The PDK used here is ASAP7 with modified .lib files: the timing, capacitance and power values were changed, while the .lef, .gds and wire RC files are unchanged. All results below are for the modified .lib, and differ from what the original PDK gives.

`src/rtl/riscv_pkg.sv`:
```
// Shared RISC-V constants for the multicycle datapath: widths, reset vector,
// NOP encoding, base opcodes and the fetch FSM state encoding.
package riscv_pkg;

    localparam int          XLEN      = 32;
    localparam logic [31:0] RESET_PC  = 32'h0040_0000;
    localparam logic [31:0] NOP_INSTR = 32'h0000_0013;

    localparam logic [6:0] OP_LUI    = 7'b0110111;
    localparam logic [6:0] OP_AUIPC  = 7'b0010111;
    localparam logic [6:0] OP_JAL    = 7'b1101111;
    localparam logic [6:0] OP_JALR   = 7'b1100111;
    localparam logic [6:0] OP_BRANCH = 7'b1100011;
    localparam logic [6:0] OP_LOAD   = 7'b0000011;
    localparam logic [6:0] OP_STORE  = 7'b0100011;
    localparam logic [6:0] OP_OPIMM  = 7'b0010011;
    localparam logic [6:0] OP_OP     = 7'b0110011;

    localparam logic [0:0] IDLE  = 1'b0;
    localparam logic [0:0] FETCH = 1'b1;

endpackage

```
`src/rtl/instr_fetch_unit_if.sv`:
```
// Instruction-memory request/ack bus between the fetch unit (master) and memory (slave).
interface instr_fetch_unit_if #(
    parameter int XLEN = riscv_pkg::XLEN
);
    logic            mem_req;
    logic [XLEN-1:0] mem_addr;
    logic [XLEN-1:0] mem_rdata;
    logic            mem_ack;

    modport master (output mem_req, output mem_addr, input mem_rdata, input mem_ack);
    modport slave  (input mem_req, input mem_addr, output mem_rdata, output mem_ack);
endinterface

```
`src/rtl/pc_register.sv`:
```
// Program counter with +4 incrementer, branch-target mux (target forced word-aligned)
// and a registered one-cycle pulse when a misaligned target is written.
module pc_register
    import riscv_pkg::*;
#(
    parameter int              XLEN     = riscv_pkg::XLEN,
    parameter logic [XLEN-1:0] RESET_PC = riscv_pkg::RESET_PC
) (
    input  logic            clk,
    input  logic            rst,
    input  logic            pc_write,
    input  logic            pc_src,
    input  logic [XLEN-1:0] pc_target,
    output logic [XLEN-1:0] pc,
    output logic            misalign_err
);

    logic [XLEN-1:0] r_pc;
    logic            r_misalign;
    logic [XLEN-1:0] w_pc_plus4;
    logic [XLEN-1:0] w_pc_next;

    // Incrementer wraps naturally at 2^XLEN.
    assign w_pc_plus4 = r_pc + XLEN'(4);
    assign w_pc_next  = pc_src ? {pc_target[XLEN-1:2], 2'b00} : w_pc_plus4;

    always_ff @(posedge clk or negedge rst) begin
        if (!rst) begin
            r_pc       <= RESET_PC;
            r_misalign <= 1'b0;
        end else begin
            if (pc_write) begin
                r_pc <= w_pc_next;
            end
            r_misalign <= pc_write & pc_src & (|pc_target[1:0]);
        end
    end

    assign pc           = r_pc;
    assign misalign_err = r_misalign;

endmodule

```
`src/rtl/instr_fetch_unit.sv`:
```
// Multicycle fetch stage: owns PC and IR, runs a req/ack fetch with a watchdog,
// and exposes the IR decode fields consumed by the control unit.
module instr_fetch_unit
    import riscv_pkg::*;
#(
    parameter int              XLEN     = riscv_pkg::XLEN,
    parameter logic [XLEN-1:0] RESET_PC = riscv_pkg::RESET_PC,
    parameter int              TIMEOUT  = 16
) (
    input  logic                      clk,
    input  logic                      rst,
    input  logic                      fetch_req,
    input  logic                      PCWrite,
    input  logic                      PCSrc,
    input  logic [XLEN-1:0]           pc_target,
    instr_fetch_unit_if.master        mem,
    output logic [XLEN-1:0]           Instr,
    output logic [6:0]                Opcode,
    output logic [2:0]                Funct3,
    output logic [6:0]                Funct7,
    output logic [XLEN-1:0]           PC,
    output logic [XLEN-1:0]           OldPC,
    output logic                      instr_valid,
    output logic                      fetch_busy,
    output logic                      fetch_err,
    output logic                      misalign_err
);

    localparam int              WD_W   = (TIMEOUT > 1) ? $clog2(TIMEOUT) : 1;
    localparam logic [WD_W-1:0] WD_MAX = WD_W'(TIMEOUT - 1);

    logic [0:0]      r_state;
    logic [XLEN-1:0] r_ir;
    logic [XLEN-1:0] r_old_pc;
    logic [XLEN-1:0] r_mem_addr;
    logic            r_mem_req;
    logic            r_instr_valid;
    logic            r_fetch_err;
    logic [WD_W-1:0] r_wdog;
    logic [XLEN-1:0] w_pc;

    pc_register #(
        .XLEN     (XLEN),
        .RESET_PC (RESET_PC)
    ) u_pc_register (
        .clk          (clk),
        .rst          (rst),
        .pc_write     (PCWrite),
        .pc_src       (PCSrc),
        .pc_target    (pc_target),
        .pc           (w_pc),
        .misalign_err (misalign_err)
    );

    always_ff @(posedge clk or negedge rst) begin
        if (!rst) begin
            r_state       <= IDLE;
            r_ir          <= XLEN'(NOP_INSTR);
            r_old_pc      <= RESET_PC;
            r_mem_addr    <= '0;
            r_mem_req     <= 1'b0;
            r_instr_valid <= 1'b0;
            r_fetch_err   <= 1'b0;
            r_wdog        <= '0;
        end else begin
            r_fetch_err <= 1'b0;
            if (r_state == IDLE) begin
                // w_pc is the pre-update PC even if PCWrite is asserted this cycle.
                if (fetch_req) begin
                    r_state       <= FETCH;
                    r_mem_addr    <= w_pc;
                    r_mem_req     <= 1'b1;
                    r_instr_valid <= 1'b0;
                    r_wdog        <= '0;
                end
            end else begin
                if (mem.mem_ack) begin
                    r_state       <= IDLE;
                    r_ir          <= mem.mem_rdata;
                    r_old_pc      <= r_mem_addr;
                    r_instr_valid <= 1'b1;
                    r_mem_req     <= 1'b0;
                end else if (r_wdog == WD_MAX) begin
                    r_state     <= IDLE;
                    r_mem_req   <= 1'b0;
                    r_fetch_err <= 1'b1;
                end else begin
                    r_wdog <= r_wdog + 1'b1;
                end
            end
        end
    end

    assign mem.mem_req  = r_mem_req;
    assign mem.mem_addr = r_mem_addr;

    assign Instr       = r_ir;
    assign Opcode      = r_ir[6:0];
    assign Funct3      = r_ir[14:12];
    assign Funct7      = r_ir[31:25];
    assign PC          = w_pc;
    assign OldPC       = r_old_pc;
    assign instr_valid = r_instr_valid;
    assign fetch_busy  = (r_state == FETCH);
    assign fetch_err   = r_fetch_err;

endmodule
```
`src/flat_wrapper.sv`:
```
// flat-port wrapper written by rule: the top's interface ports become plain ports
module instr_fetch_unit_flat import riscv_pkg::*;
#(
    parameter int              XLEN     = riscv_pkg::XLEN,
    parameter logic [XLEN-1:0] RESET_PC = riscv_pkg::RESET_PC,
    parameter int              TIMEOUT  = 16
)
  (clk, rst, fetch_req, PCWrite, PCSrc, pc_target, Instr, Opcode, Funct3, Funct7, PC, OldPC, instr_valid, fetch_busy, fetch_err, misalign_err, mem_mem_req, mem_mem_addr, mem_mem_rdata, mem_mem_ack);
  instr_fetch_unit_if #(.XLEN(XLEN)) mem_i ();
  input  logic clk;
  input  logic rst;
  input  logic fetch_req;
  input  logic PCWrite;
  input  logic PCSrc;
  input  logic [XLEN-1:0] pc_target;
  output logic [XLEN-1:0] Instr;
  output logic [6:0] Opcode;
  output logic [2:0] Funct3;
  output logic [6:0] Funct7;
  output logic [XLEN-1:0] PC;
  output logic [XLEN-1:0] OldPC;
  output logic instr_valid;
  output logic fetch_busy;
  output logic fetch_err;
  output logic misalign_err;
  output wire logic [$bits(mem_i.mem_req)-1:0] mem_mem_req;
  output wire logic [$bits(mem_i.mem_addr)-1:0] mem_mem_addr;
  input wire logic [$bits(mem_i.mem_rdata)-1:0] mem_mem_rdata;
  input wire logic [$bits(mem_i.mem_ack)-1:0] mem_mem_ack;
  assign mem_mem_req = mem_i.mem_req;
  assign mem_mem_addr = mem_i.mem_addr;
  assign mem_i.mem_rdata = mem_mem_rdata;
  assign mem_i.mem_ack = mem_mem_ack;
  instr_fetch_unit #(.XLEN(XLEN), .RESET_PC(RESET_PC), .TIMEOUT(TIMEOUT)) u_core (.clk(clk), .rst(rst), .fetch_req(fetch_req), .PCWrite(PCWrite), .PCSrc(PCSrc), .pc_target(pc_target), .mem(mem_i), .Instr(Instr), .Opcode(Opcode), .Funct3(Funct3), .Funct7(Funct7), .PC(PC), .OldPC(OldPC), .instr_valid(instr_valid), .fetch_busy(fetch_busy), .fetch_err(fetch_err), .misalign_err(misalign_err));
endmodule
```
`config.mk`:
```
export PLATFORM = asap7
export DESIGN_NAME = instr_fetch_unit_flat
export DESIGN_NICKNAME = d
export VERILOG_FILES = /design/src/rtl/riscv_pkg.sv /design/src/rtl/instr_fetch_unit_if.sv /design/src/rtl/pc_register.sv /design/src/rtl/instr_fetch_unit.sv /design/src/flat_wrapper.sv
export SDC_FILE = /design/constraint.sdc
export NUM_CORES = 1
export LEC_CHECK = 0
export BC_NLDM_LIB_FILES = /design/modified/asap7sc7p5t_AO_RVT_FF_nldm_211120.lib /design/modified/asap7sc7p5t_INVBUF_RVT_FF_nldm_220122.lib /design/modified/asap7sc7p5t_OA_RVT_FF_nldm_211120.lib /design/modified/asap7sc7p5t_SIMPLE_RVT_FF_nldm_211120.lib /design/modified/asap7sc7p5t_SEQ_RVT_FF_nldm_220123.lib
export BUFFER_PORTS_ARGS = -buffer_cell BUFx2_ASAP7_75t_R
export CAP_MARGIN = 20
export CORE_MARGIN = 1
export CORE_UTILIZATION = 53
export CORNER = BC
export CTS_BUF_LIST = BUFx4_ASAP7_75t_R BUFx8_ASAP7_75t_R BUFx16f_ASAP7_75t_R
export DETAILED_ROUTE_END_ITERATION = 12
export GPL_ROUTABILITY_DRIVEN = 0
export PLACE_DENSITY = 0.82
export SETUP_SLACK_MARGIN = 5.0
export SLEW_MARGIN = 20
export SYNTH_ARGS = -nofsm -noshare
export SYNTH_HDL_FRONTEND = slang
export SYNTH_SLANG_ARGS = --single-unit
```
`constraint.sdc`:
```
# times in ps, capacitances in fF
create_clock -name clk -period 400 [get_ports clk]
set_input_delay 20 -clock clk [delete_from_list [all_inputs] [get_ports clk]]
set_output_delay 20 -clock clk [all_outputs]
set_load 2 [all_outputs]
```
`asap7_excerpts/config.mk`:
```
# From asap7/config.mk (excerpt)
# A value set with ?= is a default, which the design's own settings replace.
export DONT_USE_CELLS          = *x1p*_ASAP7* *xp*_ASAP7*
export DONT_USE_CELLS          += SDF* ICG*
export MIN_ROUTING_LAYER       ?= M2
export MIN_CLK_ROUTING_LAYER   ?= M4
export MAX_ROUTING_LAYER       ?= M7
```
`asap7_excerpts/tech.lef`:
```
# From asap7/lef/asap7_tech_1x_201209.lef (excerpt)
LAYER M2
  TYPE ROUTING ;
  DIRECTION HORIZONTAL ;
  WIDTH 0.018 ;
  PITCH 0.045 0.036 ;
END M2
LAYER M3
  TYPE ROUTING ;
  DIRECTION VERTICAL ;
  PITCH 0.036 ;
  WIDTH 0.018 ;
END M3
LAYER M4
  TYPE ROUTING ;
  DIRECTION HORIZONTAL ;
  PITCH 0.048 ;
  WIDTH 0.024 ;
END M4
LAYER M5
  TYPE ROUTING ;
  DIRECTION VERTICAL ;
  PITCH 0.048 ;
  WIDTH 0.024 ;
END M5
LAYER M6
  TYPE ROUTING ;
  DIRECTION HORIZONTAL ;
  PITCH 0.064 ;
  WIDTH 0.032 ;
END M6
LAYER M7
  TYPE ROUTING ;
  DIRECTION VERTICAL ;
  PITCH 0.064 ;
  WIDTH 0.032 ;
  TYPE ROUTING ;
  DIRECTION VERTICAL ;
END M7
# From asap7/lef/asap7sc7p5t_28_R_1x_220121a.lef (excerpt)
SITE asap7sc7p5t
  CLASS CORE ;
  SIZE 0.054 BY 0.270 ;
END asap7sc7p5t
```
`asap7_excerpts/setRC.tcl`:
```
# From asap7/setRC.tcl (excerpt)
# kohm/um and fF/um, for estimates until the routed wires are extracted.
set_layer_rc -layer M2 -resistance 4.62311E-02 -capacitance 1.84542E-01
set_layer_rc -layer M3 -resistance 3.63251E-02 -capacitance 1.53955E-01
set_layer_rc -layer M4 -resistance 2.03083E-02 -capacitance 1.89434E-01
set_layer_rc -layer M5 -resistance 1.93005E-02 -capacitance 1.71593E-01
set_layer_rc -layer M6 -resistance 1.18619E-02 -capacitance 1.76146E-01
set_layer_rc -layer M7 -resistance 1.25311E-02 -capacitance 1.47030E-01
set_wire_rc -signal -resistance 3.23151E-02 -capacitance 1.73323E-01
set_wire_rc -clock -resistance 5.13971E-02 -capacitance 1.44549E-01
```
`asap7_excerpts/modified/cells.lib`:
```
/* Modified .lib (not the original ASAP7 values) */
/* An excerpt, not the whole library; the values are the modified ones that the flow read. Cells:
   for some kinds of gate, the type with the most total area after synthesis (run 1). Some cells of
   the worst setup path after layout (run 1) are included. Some of that path's arcs have their delay
   table, with only the index points near the path's slews and loads. Where several tables fit an
   arc's edges, the slowest sets its delay; tables that set no delay on this path are left out.
   Further tables are examples, with their first few index points only. Units and nominal
   conditions, the same in each file, are given once. Everything else is left out. */
/* /design/modified/asap7sc7p5t_AO_RVT_FF_nldm_211120.lib (modified) */
library (asap7sc7p5t_AO_RVT_FF_nldm_211120) {
  delay_model : table_lookup;
  capacitive_load_unit (1,ff);
  leakage_power_unit : "1pW";
  time_unit : "1ps";
  voltage_unit : "1V";
  nom_voltage : 0.77;
  lu_table_template (delay_template_7x7_x1) {
    variable_1 : input_net_transition;
    variable_2 : total_output_net_capacitance;
  }
  power_lut_template (power_template_7x7_x1) {
    variable_1 : input_transition_time;
    variable_2 : total_output_net_capacitance;
  }
  cell (AO21x1_ASAP7_75t_R) {
    area : 0.08748;
    leakage_power () {
      value : 45.1083;
    }
    pin (Y) {
      direction : output;
      function : "(A1 * A2) + (B)";
      internal_power () {
        related_pin : "B";
        when : "(!A1 * !A2)";
        rise_power (power_template_7x7_x1) {
          index_1 ("5, 10");
          index_2 ("0.72, 1.44, 2.88");
          values ( \
            "0.173143, 0.181288, 0.188352", \
            "0.164829, 0.171532, 0.178843" \
          );
        }
      }
    }
    pin (A1) {
      direction : input;
      capacitance : 0.533207;
      rise_capacitance : 0.533207;
      fall_capacitance : 0.525973;
    }
    pin (A2) {
      direction : input;
      capacitance : 0.545389;
      rise_capacitance : 0.545389;
      fall_capacitance : 0.545241;
    }
    pin (B) {
      direction : input;
      capacitance : 0.545638;
      rise_capacitance : 0.539063;
      fall_capacitance : 0.545638;
    }
  }
  cell (AO22x1_ASAP7_75t_R) {
    area : 0.13122;
    pin (Y) {
      direction : output;
      function : "(A1 * A2) + (B1 * B2)";
      timing () {
        related_pin : "B1";
        timing_sense : positive_unate;
        timing_type : combinational;
        when : "(!A1 * A2 * B2)";
        cell_rise (delay_template_7x7_x1) {
          index_1 ("10, 20");
          index_2 ("0.72, 1.44, 2.88");
          values ( \
            "21.6724, 25.0777, 30.9701", \
            "23.9792, 27.4064, 33.3229" \
          );
        }
      }
    }
    pin (A1) {
      direction : input;
      capacitance : 0.357004;
      rise_capacitance : 0.357004;
      fall_capacitance : 0.356803;
    }
    pin (A2) {
      direction : input;
      capacitance : 0.38794;
      rise_capacitance : 0.383177;
      fall_capacitance : 0.38794;
    }
    pin (B1) {
      direction : input;
      capacitance : 0.377958;
      rise_capacitance : 0.377958;
      fall_capacitance : 0.373493;
    }
    pin (B2) {
      direction : input;
      capacitance : 0.400871;
      rise_capacitance : 0.400871;
      fall_capacitance : 0.400375;
    }
  }
}
/* /design/modified/asap7sc7p5t_INVBUF_RVT_FF_nldm_220122.lib (modified) */
library (asap7sc7p5t_INVBUF_RVT_FF_nldm_211120) {
  lu_table_template (delay_template_7x7_x1) {
    variable_1 : input_net_transition;
    variable_2 : total_output_net_capacitance;
  }
  cell (BUFx2_ASAP7_75t_R) {
    area : 0.0729;
    leakage_power () {
      value : 56.5361;
    }
    pin (Y) {
      direction : output;
      function : "A";
    }
    pin (A) {
      direction : input;
      capacitance : 0.427011;
      rise_capacitance : 0.427011;
      fall_capacitance : 0.426762;
    }
  }
  cell (BUFx3_ASAP7_75t_R) {
    area : 0.08748;
    pin (Y) {
      direction : output;
      function : "A";
      timing () {
        related_pin : "A";
        timing_sense : positive_unate;
        timing_type : combinational;
        cell_fall (delay_template_7x7_x1) {
          index_1 ("40, 80");
          index_2 ("2.88, 5.76");
          values ( \
            "44.7635, 50.2352", \
            "57.5111, 63.2944" \
          );
        }
      }
    }
    pin (A) {
      direction : input;
      capacitance : 0.5132;
      rise_capacitance : 0.513091;
      fall_capacitance : 0.5132;
    }
  }
  cell (INVx1_ASAP7_75t_R) {
    area : 0.04374;
    leakage_power () {
      value : 19.2436;
    }
    pin (Y) {
      direction : output;
      function : "!A";
      timing () {
        related_pin : "A";
        timing_sense : negative_unate;
        timing_type : combinational;
        cell_rise (delay_template_7x7_x1) {
          index_1 ("5, 10, 20");
          index_2 ("0.72, 1.44");
          values ( \
            "9.98724, 13.7847", \
            "12.8294, 17.0185", \
            "16.8515, 22.4159" \
          );
        }
      }
    }
    pin (A) {
      direction : input;
      capacitance : 0.60167;
      rise_capacitance : 0.601637;
      fall_capacitance : 0.60167;
    }
  }
}
/* /design/modified/asap7sc7p5t_OA_RVT_FF_nldm_211120.lib (modified) */
library (asap7sc7p5t_OA_RVT_FF_nldm_211120) {
  lu_table_template (delay_template_7x7_x1) {
    variable_1 : input_net_transition;
    variable_2 : total_output_net_capacitance;
  }
  power_lut_template (power_template_7x7_x1) {
    variable_1 : input_transition_time;
    variable_2 : total_output_net_capacitance;
  }
  cell (OA21x2_ASAP7_75t_R) {
    area : 0.10206;
    leakage_power () {
      value : 82.8751;
    }
    pin (Y) {
      direction : output;
      function : "(A1 * B) + (A2 * B)";
      internal_power () {
        related_pin : "B";
        when : "(!A1 * A2)";
        rise_power (power_template_7x7_x1) {
          index_1 ("5, 10");
          index_2 ("1.44, 2.88, 5.76");
          values ( \
            "0.364815, 0.381698, 0.400511", \
            "0.354902, 0.370664, 0.390477" \
          );
        }
      }
    }
    pin (A1) {
      direction : input;
      capacitance : 0.488502;
      rise_capacitance : 0.481995;
      fall_capacitance : 0.488502;
    }
    pin (A2) {
      direction : input;
      capacitance : 0.512307;
      rise_capacitance : 0.512307;
      fall_capacitance : 0.512253;
    }
    pin (B) {
      direction : input;
      capacitance : 0.502694;
      rise_capacitance : 0.502694;
      fall_capacitance : 0.497109;
    }
  }
  cell (OAI22x1_ASAP7_75t_R) {
    area : 0.1458;
    pin (Y) {
      direction : output;
      function : "(!A1 * !A2) + (!B1 * !B2)";
      timing () {
        related_pin : "B1";
        timing_sense : negative_unate;
        timing_type : combinational;
        when : "(A1 * A2 * !B2)";
        cell_rise (delay_template_7x7_x1) {
          index_1 ("20, 40, 80");
          index_2 ("0.72, 1.44");
          values ( \
            "18.4258, 21.548", \
            "22.9412, 26.6907", \
            "29.6604, 34.301" \
          );
        }
      }
    }
    pin (A1) {
      direction : input;
      capacitance : 0.946136;
      rise_capacitance : 0.933219;
      fall_capacitance : 0.946136;
    }
    pin (A2) {
      direction : input;
      capacitance : 1.0548;
      rise_capacitance : 1.0548;
      fall_capacitance : 1.05404;
    }
    pin (B1) {
      direction : input;
      capacitance : 0.872468;
      rise_capacitance : 0.871378;
      fall_capacitance : 0.872468;
    }
    pin (B2) {
      direction : input;
      capacitance : 0.986915;
      rise_capacitance : 0.986915;
      fall_capacitance : 0.97392;
    }
  }
}
/* /design/modified/asap7sc7p5t_SIMPLE_RVT_FF_nldm_211120.lib (modified) */
library (asap7sc7p5t_SIMPLE_RVT_FF_nldm_250407) {
  lu_table_template (delay_template_7x7) {
    variable_1 : input_net_transition;
    variable_2 : total_output_net_capacitance;
  }
  cell (AND3x1_ASAP7_75t_R) {
    area : 0.08748;
    cell_leakage_power : 26.4377;
    leakage_power () {
      value : 26.4377;
    }
    pin (Y) {
      direction : output;
      function : "(A * B * C)";
      timing () {
        related_pin : "A";
        timing_sense : positive_unate;
        timing_type : combinational;
        cell_rise (delay_template_7x7) {
          index_1 ("5, 10, 20");
          index_2 ("0.72, 1.44");
          values ( \
            "25.9757, 30.1974", \
            "28.0466, 32.2448", \
            "32.1515, 36.3718" \
          );
        }
      }
    }
    pin (A) {
      direction : input;
      capacitance : 0.509591;
      rise_capacitance : 0.508889;
      fall_capacitance : 0.509591;
    }
    pin (B) {
      direction : input;
      capacitance : 0.477709;
      rise_capacitance : 0.477709;
      fall_capacitance : 0.468995;
    }
    pin (C) {
      direction : input;
      capacitance : 0.503425;
      rise_capacitance : 0.503425;
      fall_capacitance : 0.494113;
    }
  }
  cell (NAND2x1_ASAP7_75t_R) {
    area : 0.08748;
    cell_leakage_power : 30.6696;
    leakage_power () {
      value : 30.6696;
    }
    pin (Y) {
      direction : output;
      function : "(!A) + (!B)";
      timing () {
        related_pin : "A";
        timing_sense : negative_unate;
        timing_type : combinational;
        cell_rise (delay_template_7x7) {
          index_1 ("5, 10");
          index_2 ("0.72, 1.44");
          values ( \
            "11.6324, 14.6358", \
            "14.091, 17.1123" \
          );
        }
      }
    }
    pin (A) {
      direction : input;
      capacitance : 1.14372;
      rise_capacitance : 1.14372;
      fall_capacitance : 1.10803;
    }
    pin (B) {
      direction : input;
      capacitance : 1.14538;
      rise_capacitance : 1.14368;
      fall_capacitance : 1.14538;
    }
  }
  cell (NOR2x1_ASAP7_75t_R) {
    area : 0.08748;
    cell_leakage_power : 18.3492;
    leakage_power () {
      value : 18.3492;
    }
    pin (Y) {
      direction : output;
      function : "(!A * !B)";
      timing () {
        related_pin : "A";
        timing_sense : negative_unate;
        timing_type : combinational;
        cell_rise (delay_template_7x7) {
          index_1 ("5, 10, 20");
          index_2 ("0.72, 1.44, 2.88");
          values ( \
            "10.7085, 13.6899, 19.5212", \
            "12.632, 15.7086, 21.569", \
            "15.1101, 18.7782, 25.2901" \
          );
        }
      }
    }
    pin (A) {
      direction : input;
      capacitance : 1.13302;
      rise_capacitance : 1.09486;
      fall_capacitance : 1.13302;
    }
    pin (B) {
      direction : input;
      capacitance : 1.14836;
      rise_capacitance : 1.14836;
      fall_capacitance : 1.14632;
    }
  }
  cell (OR4x1_ASAP7_75t_R) {
    area : 0.10206;
    cell_leakage_power : 30.7305;
    leakage_power () {
      value : 30.7305;
    }
    pin (Y) {
      direction : output;
      function : "(A) + (B) + (C) + (D)";
      timing () {
        related_pin : "D";
        timing_sense : positive_unate;
        timing_type : combinational;
        cell_fall (delay_template_7x7) {
          index_1 ("10, 20, 40, 80");
          index_2 ("1.44, 2.88");
          values ( \
            "41.0987, 47.7285", \
            "43.2336, 49.8631", \
            "46.6709, 53.396", \
            "51.5839, 58.4769" \
          );
        }
      }
    }
    pin (A) {
      direction : input;
      capacitance : 0.545252;
      rise_capacitance : 0.545252;
      fall_capacitance : 0.543965;
    }
    pin (B) {
      direction : input;
      capacitance : 0.509325;
      rise_capacitance : 0.49978;
      fall_capacitance : 0.509325;
    }
    pin (C) {
      direction : input;
      capacitance : 0.508237;
      rise_capacitance : 0.497723;
      fall_capacitance : 0.508237;
    }
    pin (D) {
      direction : input;
      capacitance : 0.523268;
      rise_capacitance : 0.511836;
      fall_capacitance : 0.523268;
    }
  }
  cell (OR5x2_ASAP7_75t_R) {
    area : 0.13122;
    pin (Y) {
      direction : output;
      function : "(A) + (B) + (C) + (D) + (E)";
      timing () {
        related_pin : "D";
        timing_sense : positive_unate;
        timing_type : combinational;
        cell_fall (delay_template_7x7) {
          index_1 ("10, 20, 40");
          index_2 ("5.76, 11.52");
          values ( \
            "68.4176, 81.4479", \
            "70.7411, 83.7726", \
            "74.8586, 87.8964" \
          );
        }
      }
    }
    pin (A) {
      direction : input;
      capacitance : 0.470828;
      rise_capacitance : 0.470828;
      fall_capacitance : 0.469582;
    }
    pin (B) {
      direction : input;
      capacitance : 0.433711;
      rise_capacitance : 0.424276;
      fall_capacitance : 0.433711;
    }
    pin (C) {
      direction : input;
      capacitance : 0.43206;
      rise_capacitance : 0.422052;
      fall_capacitance : 0.43206;
    }
    pin (D) {
      direction : input;
      capacitance : 0.431957;
      rise_capacitance : 0.421327;
      fall_capacitance : 0.431957;
    }
    pin (E) {
      direction : input;
      capacitance : 0.466794;
      rise_capacitance : 0.455554;
      fall_capacitance : 0.466794;
    }
  }
  cell (TIEHIx1_ASAP7_75t_R) {
    area : 0.04374;
    cell_leakage_power : 0.33729;
    leakage_power () {
      value : 0.33729;
    }
    pin (H) {
      direction : output;
      function : "1";
    }
  }
  cell (XNOR2x2_ASAP7_75t_R) {
    area : 0.16038;
    cell_leakage_power : 109.599;
    leakage_power () {
      value : 109.599;
    }
    pin (Y) {
      direction : output;
      function : "(A * B) + (!A * !B)";
      timing () {
        related_pin : "A";
        timing_sense : non_unate;
        timing_type : combinational;
        cell_rise (delay_template_7x7) {
          index_1 ("5, 10");
          index_2 ("1.44, 2.88, 5.76");
          values ( \
            "23.0162, 25.533, 30.0516", \
            "24.2987, 26.8215, 31.3355" \
          );
        }
      }
    }
    pin (A) {
      direction : input;
      capacitance : 0.757568;
      rise_capacitance : 0.753081;
      fall_capacitance : 0.757568;
    }
    pin (B) {
      direction : input;
      capacitance : 0.710038;
      rise_capacitance : 0.710038;
      fall_capacitance : 0.642752;
    }
  }
}
/* /design/modified/asap7sc7p5t_SEQ_RVT_FF_nldm_220123.lib (modified) */
library (asap7sc7p5t_SEQ_RVT_FF_nldm_220123) {
  lu_table_template (delay_template_7x7) {
    variable_1 : input_net_transition;
    variable_2 : total_output_net_capacitance;
  }
  power_lut_template (passive_power_template_7x1) {
    variable_1 : input_transition_time;
  }
  cell (DFFASRHQNx1_ASAP7_75t_R) {
    area : 0.37908;
    leakage_power () {
      value : 141.097;
    }
    pin (QN) {
      direction : output;
      function : "IQN";
      timing () {
        related_pin : "CLK";
        timing_sense : non_unate;
        timing_type : rising_edge;
        cell_fall (delay_template_7x7) {
          index_1 ("10, 20, 40, 80");
          index_2 ("2.88, 5.76");
          values ( \
            "59.8852, 71.8269", \
            "63.3629, 75.3052", \
            "68.4935, 80.4455", \
            "75.3281, 87.2747" \
          );
        }
      }
    }
    pin (CLK) {
      direction : input;
      capacitance : 0.39749;
      rise_capacitance : 0.39749;
      fall_capacitance : 0.397337;
      internal_power () {
        when : "(!D * !RESETN * !SETN * !QN)";
        rise_power (passive_power_template_7x1) {
          index_1 ("5, 10, 20");
          values ( \
            "0.485025, 0.478007, 0.471209" \
          );
        }
      }
    }
    pin (D) {
      direction : input;
      capacitance : 0.492509;
      rise_capacitance : 0.492509;
      fall_capacitance : 0.490204;
    }
    pin (RESETN) {
      direction : input;
      capacitance : 0.634298;
      rise_capacitance : 0.634298;
      fall_capacitance : 0.632239;
    }
    pin (SETN) {
      direction : input;
      capacitance : 0.919923;
      rise_capacitance : 0.918067;
      fall_capacitance : 0.919923;
    }
    ff (IQN,IQNN) {
      clear : "!SETN";
      clocked_on : "CLK";
      next_state : "!D";
      preset : "!RESETN";
    }
  }
}
```
(results with the modified .lib)
* Word level (Yosys, flattened, before mapping)
Cells that the tools add are included.
Storage, ports and cells: bits in registers 137, input port bits 70, output and inout port bits 150
Cells by class: $add $sub $neg 2, equality and inequality tests 5, muxes and demuxes 19, bitwise logic cells 3, reduce and logical (&&, ||, !) cells 7
Operators with widths (count):
- $add 32x3->32 const B | 1
- $mux 32 | 1
- $mux 4 | 4
- $mux 1 | 14
- $reduce_and 2->1 | 4
- $ne 2x2->1 const B | 3
- $add 4x1->4 const B | 1
- $eq 4x4->1 const B | 1
- $ne 3x3->1 const B | 1
- $reduce_and 3->1 | 1
- $and 1x1->1 | 2
- $reduce_bool 2->1 | 1
- $reduce_or 2->1 | 1
- $not 1->1 | 1

* Logic depth before layout (Yosys ltp)
Gate-level depths: netlist (run 1).
depth after elaboration 4, gate-level depth with buffers 7, gate-level depth less buffers 5

* Cells and area by module
From an unflattened synthesis (run 1), not the netlist that was laid out.
Unflattened totals: cell total of the unflattened synthesis 746, area total of the unflattened synthesis 103.460 µm²
Modules (own cells, without submodules):
- instr_fetch_unit | times used 1, cells each 475, area an instance 68.570 µm²
- pc_register | times used 1, cells each 271, area an instance 34.890 µm²

* Least setup slack after synthesis (run 1)
Ideal clock, no wire load.
path type flip-flop to flip-flop, start register u_core.u_pc_register.r_pc[2], in the netlist u_core.u_pc_register.pc[2], end register u_core.u_pc_register.r_pc[27], in the netlist u_core.u_pc_register.pc[27], arrival time 337.8 ps, data required time 392.8 ps, setup slack 54.9 ps, stages on the path, launching flop included 7, path buffers 1, period minus slack after synthesis 345.1 ps, cell sequence DFFASRHQNx1 > OR4x1 > OR5x1 > OR5x1 > OA33x2 > OA211x2 > BUFx3
Between the ends: word-level cells in the longest chain between the ends 2
Ends and longest elaborated chain:
- from (decl) | RTL line pc_register.sv:18 | logic [XLEN-1:0] r_pc;
- from (signal assigned) | RTL line pc_register.sv:33 | r_pc <= w_pc_next;
- $add 32x3->32 | RTL line pc_register.sv:24 | assign w_pc_plus4 = r_pc + XLEN'(4);
- $mux 32 | RTL line pc_register.sv:25 | assign w_pc_next = pc_src ? {pc_target[XLEN-1:2], 2'b00} : w_pc_plus4;
Every way passes these cells. A chain may end at the register's enable or synchronous reset.

* Worst setup path after layout (run 1)
start register u_core.u_pc_register.r_pc[6], in the netlist u_core.u_pc_register.pc[6], end register u_core.u_pc_register.r_pc[24], in the netlist u_core.u_pc_register.pc[24]
The elaborated chain is that of the path after synthesis.

* Cells and area after synthesis (run 1), for the excerpt's cell types
Instances and area:
- DFFASRHQNx1 | count 131, area 49.659 µm²
- AO21x1 | count 83, area 7.261 µm²
- OA21x2 | count 70, area 7.144 µm²
- INVx1 | count 137, area 5.992 µm²
- BUFx2 | count 73, area 5.322 µm²
- AND3x1 | count 39, area 3.412 µm²
- NAND2x1 | count 37, area 3.237 µm²
- OR4x1 | count 20, area 2.041 µm²
- AO22x1 | count 12, area 1.575 µm²
- NOR2x1 | count 8, area 0.700 µm²
- OAI22x1 | count 2, area 0.292 µm²
- BUFx3 | count 3, area 0.262 µm²
- XNOR2x2 | count 1, area 0.160 µm²
- TIEHIx1 | count 1, area 0.044 µm²
- types not in the excerpt (17) | count 80, area 9.258 µm²
- all cells | count 697, area 96.359 µm²

* Slew, load and delay along the final worst setup path (run 1)
Loads are pin plus wire capacitance. Wire resistance can move a delay away from a plain table lookup.
Start of the path: path type flip-flop to flip-flop, clock arrival at the launching flip-flop 138.5 ps
Arc by arc:
- DFFASRHQNx1 | arc CLK -> QN, edges rise -> fall, input wire delay 0.0 ps, input slew 20.0 ps, fanout 6, output load 3.89 fF, cell delay 67.4 ps
- OR3x1 | arc A -> Y, edges fall -> fall, input wire delay 0.4 ps, input slew 40.8 ps, fanout 4, output load 2.40 fF, cell delay 45.3 ps
- OR5x2 | arc D -> Y, edges fall -> fall, input wire delay 0.3 ps, input slew 25.3 ps, fanout 8, output load 7.34 fF, cell delay 74.6 ps
- BUFx3 | arc A -> Y, edges fall -> fall, input wire delay 1.4 ps, input slew 44.4 ps, fanout 7, output load 4.99 fF, cell delay 50.0 ps
- OR4x1 | arc D -> Y, edges fall -> fall, input wire delay 0.4 ps, input slew 25.2 ps, fanout 2, output load 2.31 fF, cell delay 48.1 ps
- OAI22x1 | arc B1 -> Y, edges fall -> rise, input wire delay 0.2 ps, input slew 27.5 ps, fanout 1, output load 0.88 fF, cell delay 20.8 ps
- BUFx2 | arc A -> Y, edges rise -> rise, input wire delay 0.1 ps, input slew 36.1 ps, fanout 1, output load 0.50 fF, cell delay 35.8 ps
- AO22x1 | arc B1 -> Y, edges rise -> rise, input wire delay 0.0 ps, input slew 11.5 ps, fanout 1, output load 0.54 fF, cell delay 21.2 ps
End of the path: arrival time 504.5 ps, data required time 519.7 ps, setup slack 15.2 ps

(results with the modified .lib)
==> results.md, run 1 <==
- Sequential cell area: 49.66 um2
- Post-DP HPWL: 1607 um
- Final setup vio count: 0
- Sw power: 0.0005874 W
- Most frequent cells after synthesis: INVx1 (137), DFFASRHQNx1 (131), AO21x1 (83)
- Power Total: 0.002597 W
- Avg Cell Area, Syn: 0.1382 um2
- Remaining global-route overflow: 0
- Arrival @ worst endpoint: 505 ps
- Clock Skew: 7.999 ps
- Final hold viol count: 0
- First-pass GRT wire length: 4302 um
- Vias in the first global route: 8049
- H-tree depth: 4
- CTS Root Buffer Type: BUFx4
- Routed wl M3: 1461 um
- PortBufs: 213
- Top cell type's share of synthesized area: 51.54%
- Ys async rst share: 100.0%
- RSZ-0062 raised after global routing: false
- Core ar.: 177.9 um2
- Total track usage: 13.92%
- Synth Register Bits: 131
- Clock Latency Late Sink: 139 ps
- Synth top area cells: DFFASRHQNx1 (52%), AO21x1 (7.5%), OA21x2 (7.4%)
- I/O pin cnt: 220
- Die area: 239.7 um2
- Primary FF master, synth: DFFASRHQNx1
- Sw Ratio: 22.62%
- Routed WL: 2878 um
- Required time of the worst setup path: 520 ps
- Fin. max-slew vios: 0
- Final design instance area without fill: 143.9 um2
- Num CTS Buffers: 17
- Distinct cells, synth: 31
- Leading area contributor after synthesis: DFFASRHQNx1
- Multi-input gate area: 35.17 um2
- Critical path, cell by cell: OR3x1 -> OR5x2 -> BUFx3 -> OR4x1 -> OAI22x1 -> BUFx2 -> AO22x1
- Layout cell share with drive strength beyond 1: 49.49%
- Layout area overhead: 49.30%
- Routed length per instance: 2.078 um
- Vias post-DR: 9137
- Worst hold-check path type: input port to flop
- Status: complete, no violations
- Final period util: 96.21%
- # fillers: 690
- ANT nets after route: 0
- Critical Path Fanout Max: 8
- PD cells: 18050 nW/um2
- Hold Slack: 5.772 ps
- Top-count cell post-synth: INVx1
- Cell Count, Final, Fillers Out: 1385
- Drt initial violations: 293
- WL M2: 869 um
- Reg power frac: 36.0%
- Placement Cell Area: 116.9 um2
- Setup TNS: 0 ps
- Die Wd: 15.48 um
- Crit path kind: flop to flop
- Measured slew at the worst slew-check pin: 168.0 ps
- Clk buf depth: 2
- Syn Inst Count: 697
- CP Capture Type: flop
- Max Fclk: 2.598 GHz
- Vias/cell: 6.597
- Post-synthesis instance area: 96.36 um2
- LEAKAGE: 45.22 nW
- M4 wire len: 455 um
- Antenna Diode Count: 0
- Placed Instances: 1082
- CP Launch Type: flop
- Maxcap violations: 0
- Final critical-path required period: 384.8 ps
- Final #Nets: 1345
- Chip height: 15.48 um
- TritonCTS clock tree: built
- Num rows: 49
- Yosys warnings: 1
- Drc violations: 0
- Clock slew at reported path FFs: 20 ps
- Crit-path max cell delay: 75 ps
- Clock power frac: 31.7%
- Slowest-stage cell, CP: OR5x2
- Int Power: 0.002010 W
- Drt pass-1 iters: 4
- Comb pwr share: 32.3%
- Peak supply drop: 0.005867 V
- Starting Density: 54.17%
- Normalized max-slew margin: 47.49%
- Clock Sinks: 131
- Part of the Yosys area used for sequential elements: 51.54%
- Pin count of the biggest net entering global routing: 64
## critical path: cells and delay by family, from the launching register on
kind	cells	cell delay, ps
simple gates	3	168
buf+inv	2	86
compound gates	2	42
flops	1	67
## what timing repair did
item | CTS | global route
setup buffers | 1 | 0
hold endpoints to repair | 156 | 28
hold buffers | 224 | 47
setup endpoints to repair | 1 | 1
gates cloned | 0 | 0
## power groups by stage
stage               Combinational (W)  Clock [W]  Sequential [W]
floorplan                    0.000504          0        0.000940
global placement             0.000701          0        0.000951
detailed placement           0.000705          0        0.000953
CTS                          0.000805   0.000829        0.000931
global route                 0.000865   0.000849        0.000941
finish                       0.000838   0.000824        0.000935
## cell type report
cell class | instances | area share, %
Sequential cell | 131 | 34.52
Timing Repair Buffer | 500 | 25.89
Multi-Input combinational cell | 351 | 24.45
Clock buffer | 23 | 4.419
Inverter | 137 | 4.186
Tie cell | 137 | 4.165
Tap cell | 98 | 1.986
Clock inverter | 8 | 0.3851
## routing by layer
| metal | track usage, % | part of all wire, % | vias up |
|---|---|---|---|
| M1 | - | - | 3275 |
| M2 | 30.72 | 30 | 4750 |
| M3 | 28.49 | 51 | 976 |
| M4 | 5.844 | 16 | 136 |
| M5 | 3.273 | 3.2 | 0 |
| M6 | 0 | 0 | 0 |
| M7 | 0 | 0 | - |
## path summary, 6_finish.rpt
check	start	to	slack, ps	depth (start not counted)
worst max-delay path	u_core.u_pc_register.pc[6]	u_core.u_pc_register.pc[24]	15	7
worst max register to register	u_core.u_pc_register.pc[6]	u_core.u_pc_register.pc[24]	15	7
worst min-delay path	pc_target[21]	u_core.u_pc_register.pc[21]	6	7
max in group asynchronous	rst	u_core.u_pc_register.pc[22]	295	5
worst min register to register	u_core.u_pc_register.pc[23]	u_core.u_pc_register.pc[23]	60	1
min in group asynchronous	rst	u_core.u_pc_register.pc[4]	10	5
## cell families after synthesis
| group | synth area share, % |
|---|---|
| xor gates and xnor gates | 0.3329 |
| DFF | 51.54 |
| buffers and inverters | 12.01 |
| AOI/OAI and AO/OA | 21.73 |
| and+or+nand+nor | 14.30 |
| other | 0.09079 |
## per-stage QoR
step                setup slack (ps)  utilization [%]
floorplan                      54.95                -
global placement               42.58            65.72
detailed placement             39.03            65.72
CTS                            12.21            78.94
global route                   8.339            80.87
finish                         15.16            80.87
## flip-flops by register name, summed over array words and instances, names as in the netlist
signal / count
u_core.Instr: 32
u_core.OldPC: 30
u_core.mem.mem_addr: 30
u_core.u_pc_register.pc: 30
u_core.r_wdog: 4
u_core.fetch_busy: 1
u_core.fetch_err: 1
u_core.instr_valid: 1
u_core.mem.mem_req: 1
u_core.u_pc_register.misalign_err: 1
## layout by cell type, fill, tap and decap left out, drive strengths merged
cell,netlist,layout
OA211,6,6
OAI22,2,2
AO32,3,3
OR4,20,20
OA21,70,70
AOI21,1,1
INV,137,145
AO21,83,83
OA222,4,4
OR5,4,4
NAND3,3,3
OAI21,10,10
NOR3,4,4
DFFASRHQN,131,131
OR2,8,8
OR3,19,19
AOI211,1,1
OA22,5,5
OA33,1,1
AO22,12,12
NOR2,8,8
AND2,5,5
XNOR2,1,1
XOR2,1,1
BUF,76,523
TIEHI,1,131
AND3,39,39
TIELO,1,6
AOI22,4,4
NAND2,37,37
Note: power is estimated with default switching activity, not from simulation.
==> inputs of run 2 (changes only) <==
--- a/config.mk
+++ b/config.mk
@@ -6,15 +6,15 @@
 export NUM_CORES = 1
 export LEC_CHECK = 0
 export BC_NLDM_LIB_FILES = /design/modified/asap7sc7p5t_AO_RVT_FF_nldm_211120.lib /design/modified/asap7sc7p5t_INVBUF_RVT_FF_nldm_220122.lib /design/modified/asap7sc7p5t_OA_RVT_FF_nldm_211120.lib /design/modified/asap7sc7p5t_SIMPLE_RVT_FF_nldm_211120.lib /design/modified/asap7sc7p5t_SEQ_RVT_FF_nldm_220123.lib
-export BUFFER_PORTS_ARGS = -buffer_cell BUFx2_ASAP7_75t_R
 export CAP_MARGIN = 20
 export CORE_MARGIN = 1
-export CORE_UTILIZATION = 53
+export CORE_UTILIZATION = 55
 export CORNER = BC
 export CTS_BUF_LIST = BUFx4_ASAP7_75t_R BUFx8_ASAP7_75t_R BUFx16f_ASAP7_75t_R
 export DETAILED_ROUTE_END_ITERATION = 12
+export DONT_BUFFER_PORTS = 1
 export GPL_ROUTABILITY_DRIVEN = 0
-export PLACE_DENSITY = 0.82
+export PLACE_DENSITY = 0.81
 export SETUP_SLACK_MARGIN = 5.0
 export SLEW_MARGIN = 20
 export SYNTH_ARGS = -nofsm -noshare
(results with the modified .lib)
==> run 2 against run 1 <==
The run now ends with hold timing unresolved. Hold slack worse by 11 ps. Fmax up 1.0%. Core utilization down 3.3 points. Register-to-register slack better by 4 ps. Combinational power down 19%. Global-route usage down 1.5 points. Critical endpoint is now u_core.u_pc_register.pc[26].
==> results.md, run 2 (synthesized netlist as in run 1, its figures left out) <==
- Antenna Diode Count: 0
- LEAKAGE: 40.60 nW
- CP Launch Type: flop
- Routed length per instance: 2.312 um
- Failing checks: hold timing
- H-tree depth: 4
- Post-DP HPWL: 1471 um
- Most common cell after layout, fill and taps aside: BUFx2
- Crit path kind: flop to flop
- Remaining global-route overflow: 0
- CP Capture Type: flop
- Fin worst setup slack: 19.09 ps
- Required time of the worst setup path: 519 ps
- Measured slew at the worst slew-check pin: 278.3 ps
- Status: complete, but fails checks
- Vias in the first global route: 6884
- Clock Sinks: 131
- Num rows: 48
- Setup TNS: 0 ps
- Vias post-DR: 8602
- Core ar.: 170.8 um2
- Die area: 232.1 um2
- Starting Density: 56.43%
- Final hold viol count: 2
- Setup WS pre-CTS: 42.64 ps
- Hold Slack: -5.542 ps
- Clock Latency Late Sink: 138 ps
- Final setup vio count: 0
- PD cells: 19110 nW/um2
- Multi-input gate area: 35.17 um2
- Pin count of the biggest net entering global routing: 132
- Max reg flops: 32
- Peak supply drop: 0.007929 V
- Layout cell share with drive strength beyond 1: 42.03%
- Total track usage: 12.40%
- Layout area overhead: 37.48%
- Final period util: 95.23%
- Critical Path Fanout Max: 11
- RSZ-0062 raised after global routing: false
- Final critical-path required period: 380.9 ps
- Most frequent cells in the layout: BUFx2 (319), INVx1 (136), DFFASRHQNx1 (131), TIEHIx1 (131), AO21x1 (83)
- Clk buf depth: 2
- Worst hold-check path type: input port to asynchronous set/reset pin
- Clock Skew: 7.338 ps
- Normalized max-slew margin: 13.04%
- Chip height: 15.24 um
- Drt pass-1 iters: 4
- Num CTS Buffers: 17
- CTS Root Buffer Type: BUFx4
- Clock slew at reported path FFs: 20 ps
- Cell Count, Final, Fillers Out: 1219
- Maxcap violations: 0
- Max Fclk: 2.625 GHz
- PortBufs: 0
- Die Wd: 15.24 um
- Arrival @ worst endpoint: 500 ps
- Vias/cell: 7.057
- Drc violations: 0
- TritonCTS clock tree: built
- First-pass GRT wire length: 3669 um
- Routed WL: 2818 um
- ANT nets after route: 0
- Drt initial violations: 240
- Sequential cell area: 49.66 um2
- # fillers: 620
- I/O pin cnt: 220
- Placed Instances: 860
- Final core utilization: 77.58%
- Fin. max-slew vios: 0
- Final #Nets: 1180
## run 2: cell types whose count changed in the layout (fill, tap and decap cells not counted), sizes merged
cell	delta
BUF	-163
INV	-1
## run 2: final cells by class
type / instances / area share, %
inverter: 137 / 4.556
clock inverter: 7 / 0.4072
timing repair buffer: 335 / 18.92
multi-input combinational: 351 / 26.55
tap: 96 / 2.113
tie: 137 / 4.523
clock buffer: 25 / 5.448
sequential: 131 / 37.49
## run 2: through the flow
step                instance area (um2)  total power [W]
floorplan                         102.3         0.001443
global placement                  100.5         0.001453
detailed placement                100.5         0.001460
CTS                               121.7         0.002458
global route                      132.5         0.002587
finish                            132.5         0.002532
## run 2: report_power, final
part / switching [W] / internal, W
registers: 0.0000701 / 0.000870
logic: 0.000304 / 0.000376
clock network: 0.000198 / 0.000714
## run 2: final timing paths
kind / startpoint / end / slack [ps] / cells past startpoint
min in group clk: mem_mem_rdata[10] / u_core.Instr[10] / 3 / 6
max in group asynchronous: rst / u_core.u_pc_register.pc[22] / 295 / 4
setup / recovery: u_core.u_pc_register.pc[10] / u_core.u_pc_register.pc[26] / 19 / 6
setup reg to reg: u_core.u_pc_register.pc[10] / u_core.u_pc_register.pc[26] / 19 / 6
hold reg to reg: u_core.mem.mem_addr[7] / u_core.mem.mem_addr[7] / 67 / 2
hold / removal: rst / u_core.Instr[3] / -6 / 4
## run 2: worst max-delay path, stage by stage (launching register included)
cell and delay (ps):
DFFASRHQNx1 67, OR4x1 50, OR5x2 76, OR5x1 68
NAND3x1 33, AND3x1 38, BUFx2 29
## run 2: metal layers
layer,GRT usage [%],wire [um],share of wire (%)
M7,0,0,0
M4,6.905,526,19
M6,0,0,0
M3,25.16,1366,48
M2,26.14,778,28
M5,2.806,147,5.2
## run 2: timing repair
action / in CTS / in global routing
setup endpoints to repair: 1 / 2
setup buffers: 0 / 4
hold buffers: 180 / 143
endpoints found under the hold margin: 262 / 64
==> inputs of run 3 (changes only) <==
--- a/config.mk
+++ b/config.mk
@@ -15,6 +15,7 @@
 export DONT_BUFFER_PORTS = 1
 export GPL_ROUTABILITY_DRIVEN = 0
 export PLACE_DENSITY = 0.81
+export REMOVE_ABC_BUFFERS = 1
 export SETUP_SLACK_MARGIN = 5.0
 export SLEW_MARGIN = 20
 export SYNTH_ARGS = -nofsm -noshare
(results with the modified .lib)
==> run 3 against run 2 <==
The run now ends clean. Power decreased by 3.7%. Non-clock buffer count fell by 4. Fmax is 1.9% lower. Clock power is 9.1% lower. Sequential share of layout area grew 0.25 points. Register-to-register slack got worse by 7 ps. Count of clock-buffer cells in the layout fell by 2. Worst setup slack worse by 7.4 ps. First-iteration DRC count decreased by 10%. Combinational power shrank 1%. Critical path depth increased by 2. Wire length shrank 5.3%. Critical path type unchanged. Largest power group unchanged.
==> results.md, run 3 (synthesized netlist as in run 1, its figures left out) <==
- Layout area overhead: 36.57%
- Sw Ratio: 22.84%
- Setup WS pre-CTS: 43.30 ps
- Final setup vio count: 0
- Critical Path Fanout Max: 8
- Drt pass-1 iters: 4
- Max reg flops: 32
- H-tree depth: 4
- Top sig layer: M5
- Measured slew at the worst slew-check pin: 162.6 ps
- Final hold viol count: 0
- Clk buf depth: 2
- Sequential cell area: 49.66 um2
- Routed WL: 2669 um
- Slowest-stage cell, CP: DFFASRHQNx1
- RR Endpoint: u_core.u_pc_register.pc[21]
- Antenna Diode Count: 0
- Required time of the worst setup path: 528 ps
- Maxcap violations: 0
- M4 wire len: 398 um
- Starting Density: 56.43%
- Vias/cell: 6.841
- WL M2: 802 um
- Placed Instances: 860
- Vias post-DR: 8305
- R2R cell count: 8
- Crit path kind: flop to flop
- Sw power: 0.0005566 W
- Clock Sinks: 131
- Most frequent cells in the layout: BUFx2 (318), INVx1 (135), DFFASRHQNx1 (131), TIEHIx1 (131), AO21x1 (83)
- Num CTS Buffers: 17
- CP Launch Type: flop
- Arrival @ worst endpoint: 517 ps
- Multi-input gate area: 35.15 um2
- LEAKAGE: 40.10 nW
- Clock Skew: 7.776 ps
- PortBufs: 0
- Comb pwr share: 27.5%
- Reg2reg start: u_core.u_pc_register.pc[10]
- Pin count of the biggest net entering global routing: 132
- Hold Slack: 0.9883 ps
- Remaining global-route overflow: 0
- Clock slew at reported path FFs: 21 ps
- Cell Count, Final, Fillers Out: 1214
- Normalized max-slew margin: 49.19%
- Max Fclk: 2.575 GHz
- Int Power: 0.001881 W
- Chip height: 15.24 um
- Die Wd: 15.24 um
- Layout cell share with drive strength beyond 1: 41.77%
- TritonCTS clock tree: built
- Routed wl M3: 1368 um
- CP Capture Type: flop
- Total track usage: 11.95%
- Routed length per instance: 2.199 um
- Fin worst setup slack: 11.70 ps
- Post-DP HPWL: 1447 um
- Most numerous cell on the critical path: BUFx2
- Most common cell after layout, fill and taps aside: BUFx2
- Hold path depth: 3
- Worst R2R Setup Slack: 12 ps
- Final design instance area without fill: 131.6 um2
- Placement Cell Area: 100.5 um2
- Fin. max-slew vios: 0
- Crit path to: u_core.u_pc_register.pc[21]
- Peak supply drop: 0.006443 V
- Final critical-path required period: 388.3 ps
- Final period util: 97.08%
- Reg power frac: 38.5%
- Clock power frac: 34.0%
- Status: complete, no violations
- # fillers: 683
- Core ar.: 170.8 um2
- Crit-path max cell delay: 69 ps
- Final #Nets: 1176
- First-pass GRT wire length: 3540 um
- Vias in the first global route: 6860
- Worst hold-check path type: input port to flop
- Num rows: 48
- RSZ-0062 raised after global routing: false
- Drt initial violations: 216
- Crit path depth: 8
- Worst path bufs/invs: 3
- CTS Root Buffer Type: BUFx4
- I/O pin cnt: 220
- PD cells: 18520 nW/um2
- Setup crit start: u_core.u_pc_register.pc[10]
- Clock Latency Late Sink: 138 ps
- ANT nets after route: 0
- Setup TNS: 0 ps
- Critical path, cell by cell: OR4x1 -> OR5x1 -> BUFx3 -> OR3x1 -> OAI21x1 -> BUFx2 -> NOR2x1 -> BUFx2
- Drc violations: 0
- Die area: 232.1 um2
- Worst path top cell family by delay: simple AND/OR/NAND/NOR gates
run 3: cell count changes in the layout (fill, tap and decap cells not counted), moves of 2 or more:
cell,change
INVx5,-2
BUFx16f,-2
BUFx3,-5
INVx2,+5
run 3: how the worst min path moves through the flow:
stage / startpoint / to / slack (ps)
4_1_cts: pc_target[31] / u_core.u_pc_register.pc[31] / -94
3_5_place_dp: rst / u_core.u_pc_register.pc[23] / 6
2_1_floorplan: rst / u_core.Instr[0] / -12
5_1_grt: PCWrite / u_core.u_pc_register.pc[18] / -2
3_3_place_gp: rst / u_core.mem.mem_addr[12] / 6
6_report: PCWrite / u_core.u_pc_register.pc[18] / 1
run 3: stage by stage:
stage	total power (W)	utilization (%)
after CTS	0.002376	70.82
after floorplan	0.001415	-
after global placement	0.001450	58.85
after global routing	0.002491	77.07
final	0.002437	77.07
after detailed placement	0.001458	58.85
run 3: what timing repair did:
action	in CTS	in global routing
hold buffers	180	142
endpoints found under the hold margin	262	121
endpoints found under the setup margin	0	0
setup buffers	0	0
run 3: final cells by class:
cell class	count	share of cell area, %
Clock buffer	23	4.886
Tap cell	96	2.127
Multi-Input combinational cell	351	26.71
Timing Repair Buffer	331	19.01
Inverter	137	4.576
Clock inverter	8	0.3988
Sequential cell	131	37.74
Tie cell	137	4.554
run 3: power by group through the flow:
stage,registers [W],logic [W],clock network (W)
after floorplan,0.000944,0.000471,0
after global placement,0.000950,0.000500,0
after detailed placement,0.000953,0.000505,0
after CTS,0.000934,0.000610,0.000832
after global routing,0.000943,0.000694,0.000853
final,0.000938,0.000670,0.000829
run 3: worst reg2reg max path, delay by kind of cell, from the launching register on:
family                 cells  stage delay (ps)
AOI/OAI and AO/OA          1               16
and+or+nand+nor            4              171
DFF                        1               69
buffers and inverters      3              123
run 3: routing by layer:
metal	global-route usage, %	vias to the layer above
M1	-	2937
M5	3.181	0
M3	25.34	844
M4	5.342	138
M6	0	0
M7	0	-
M2	24.64	4386
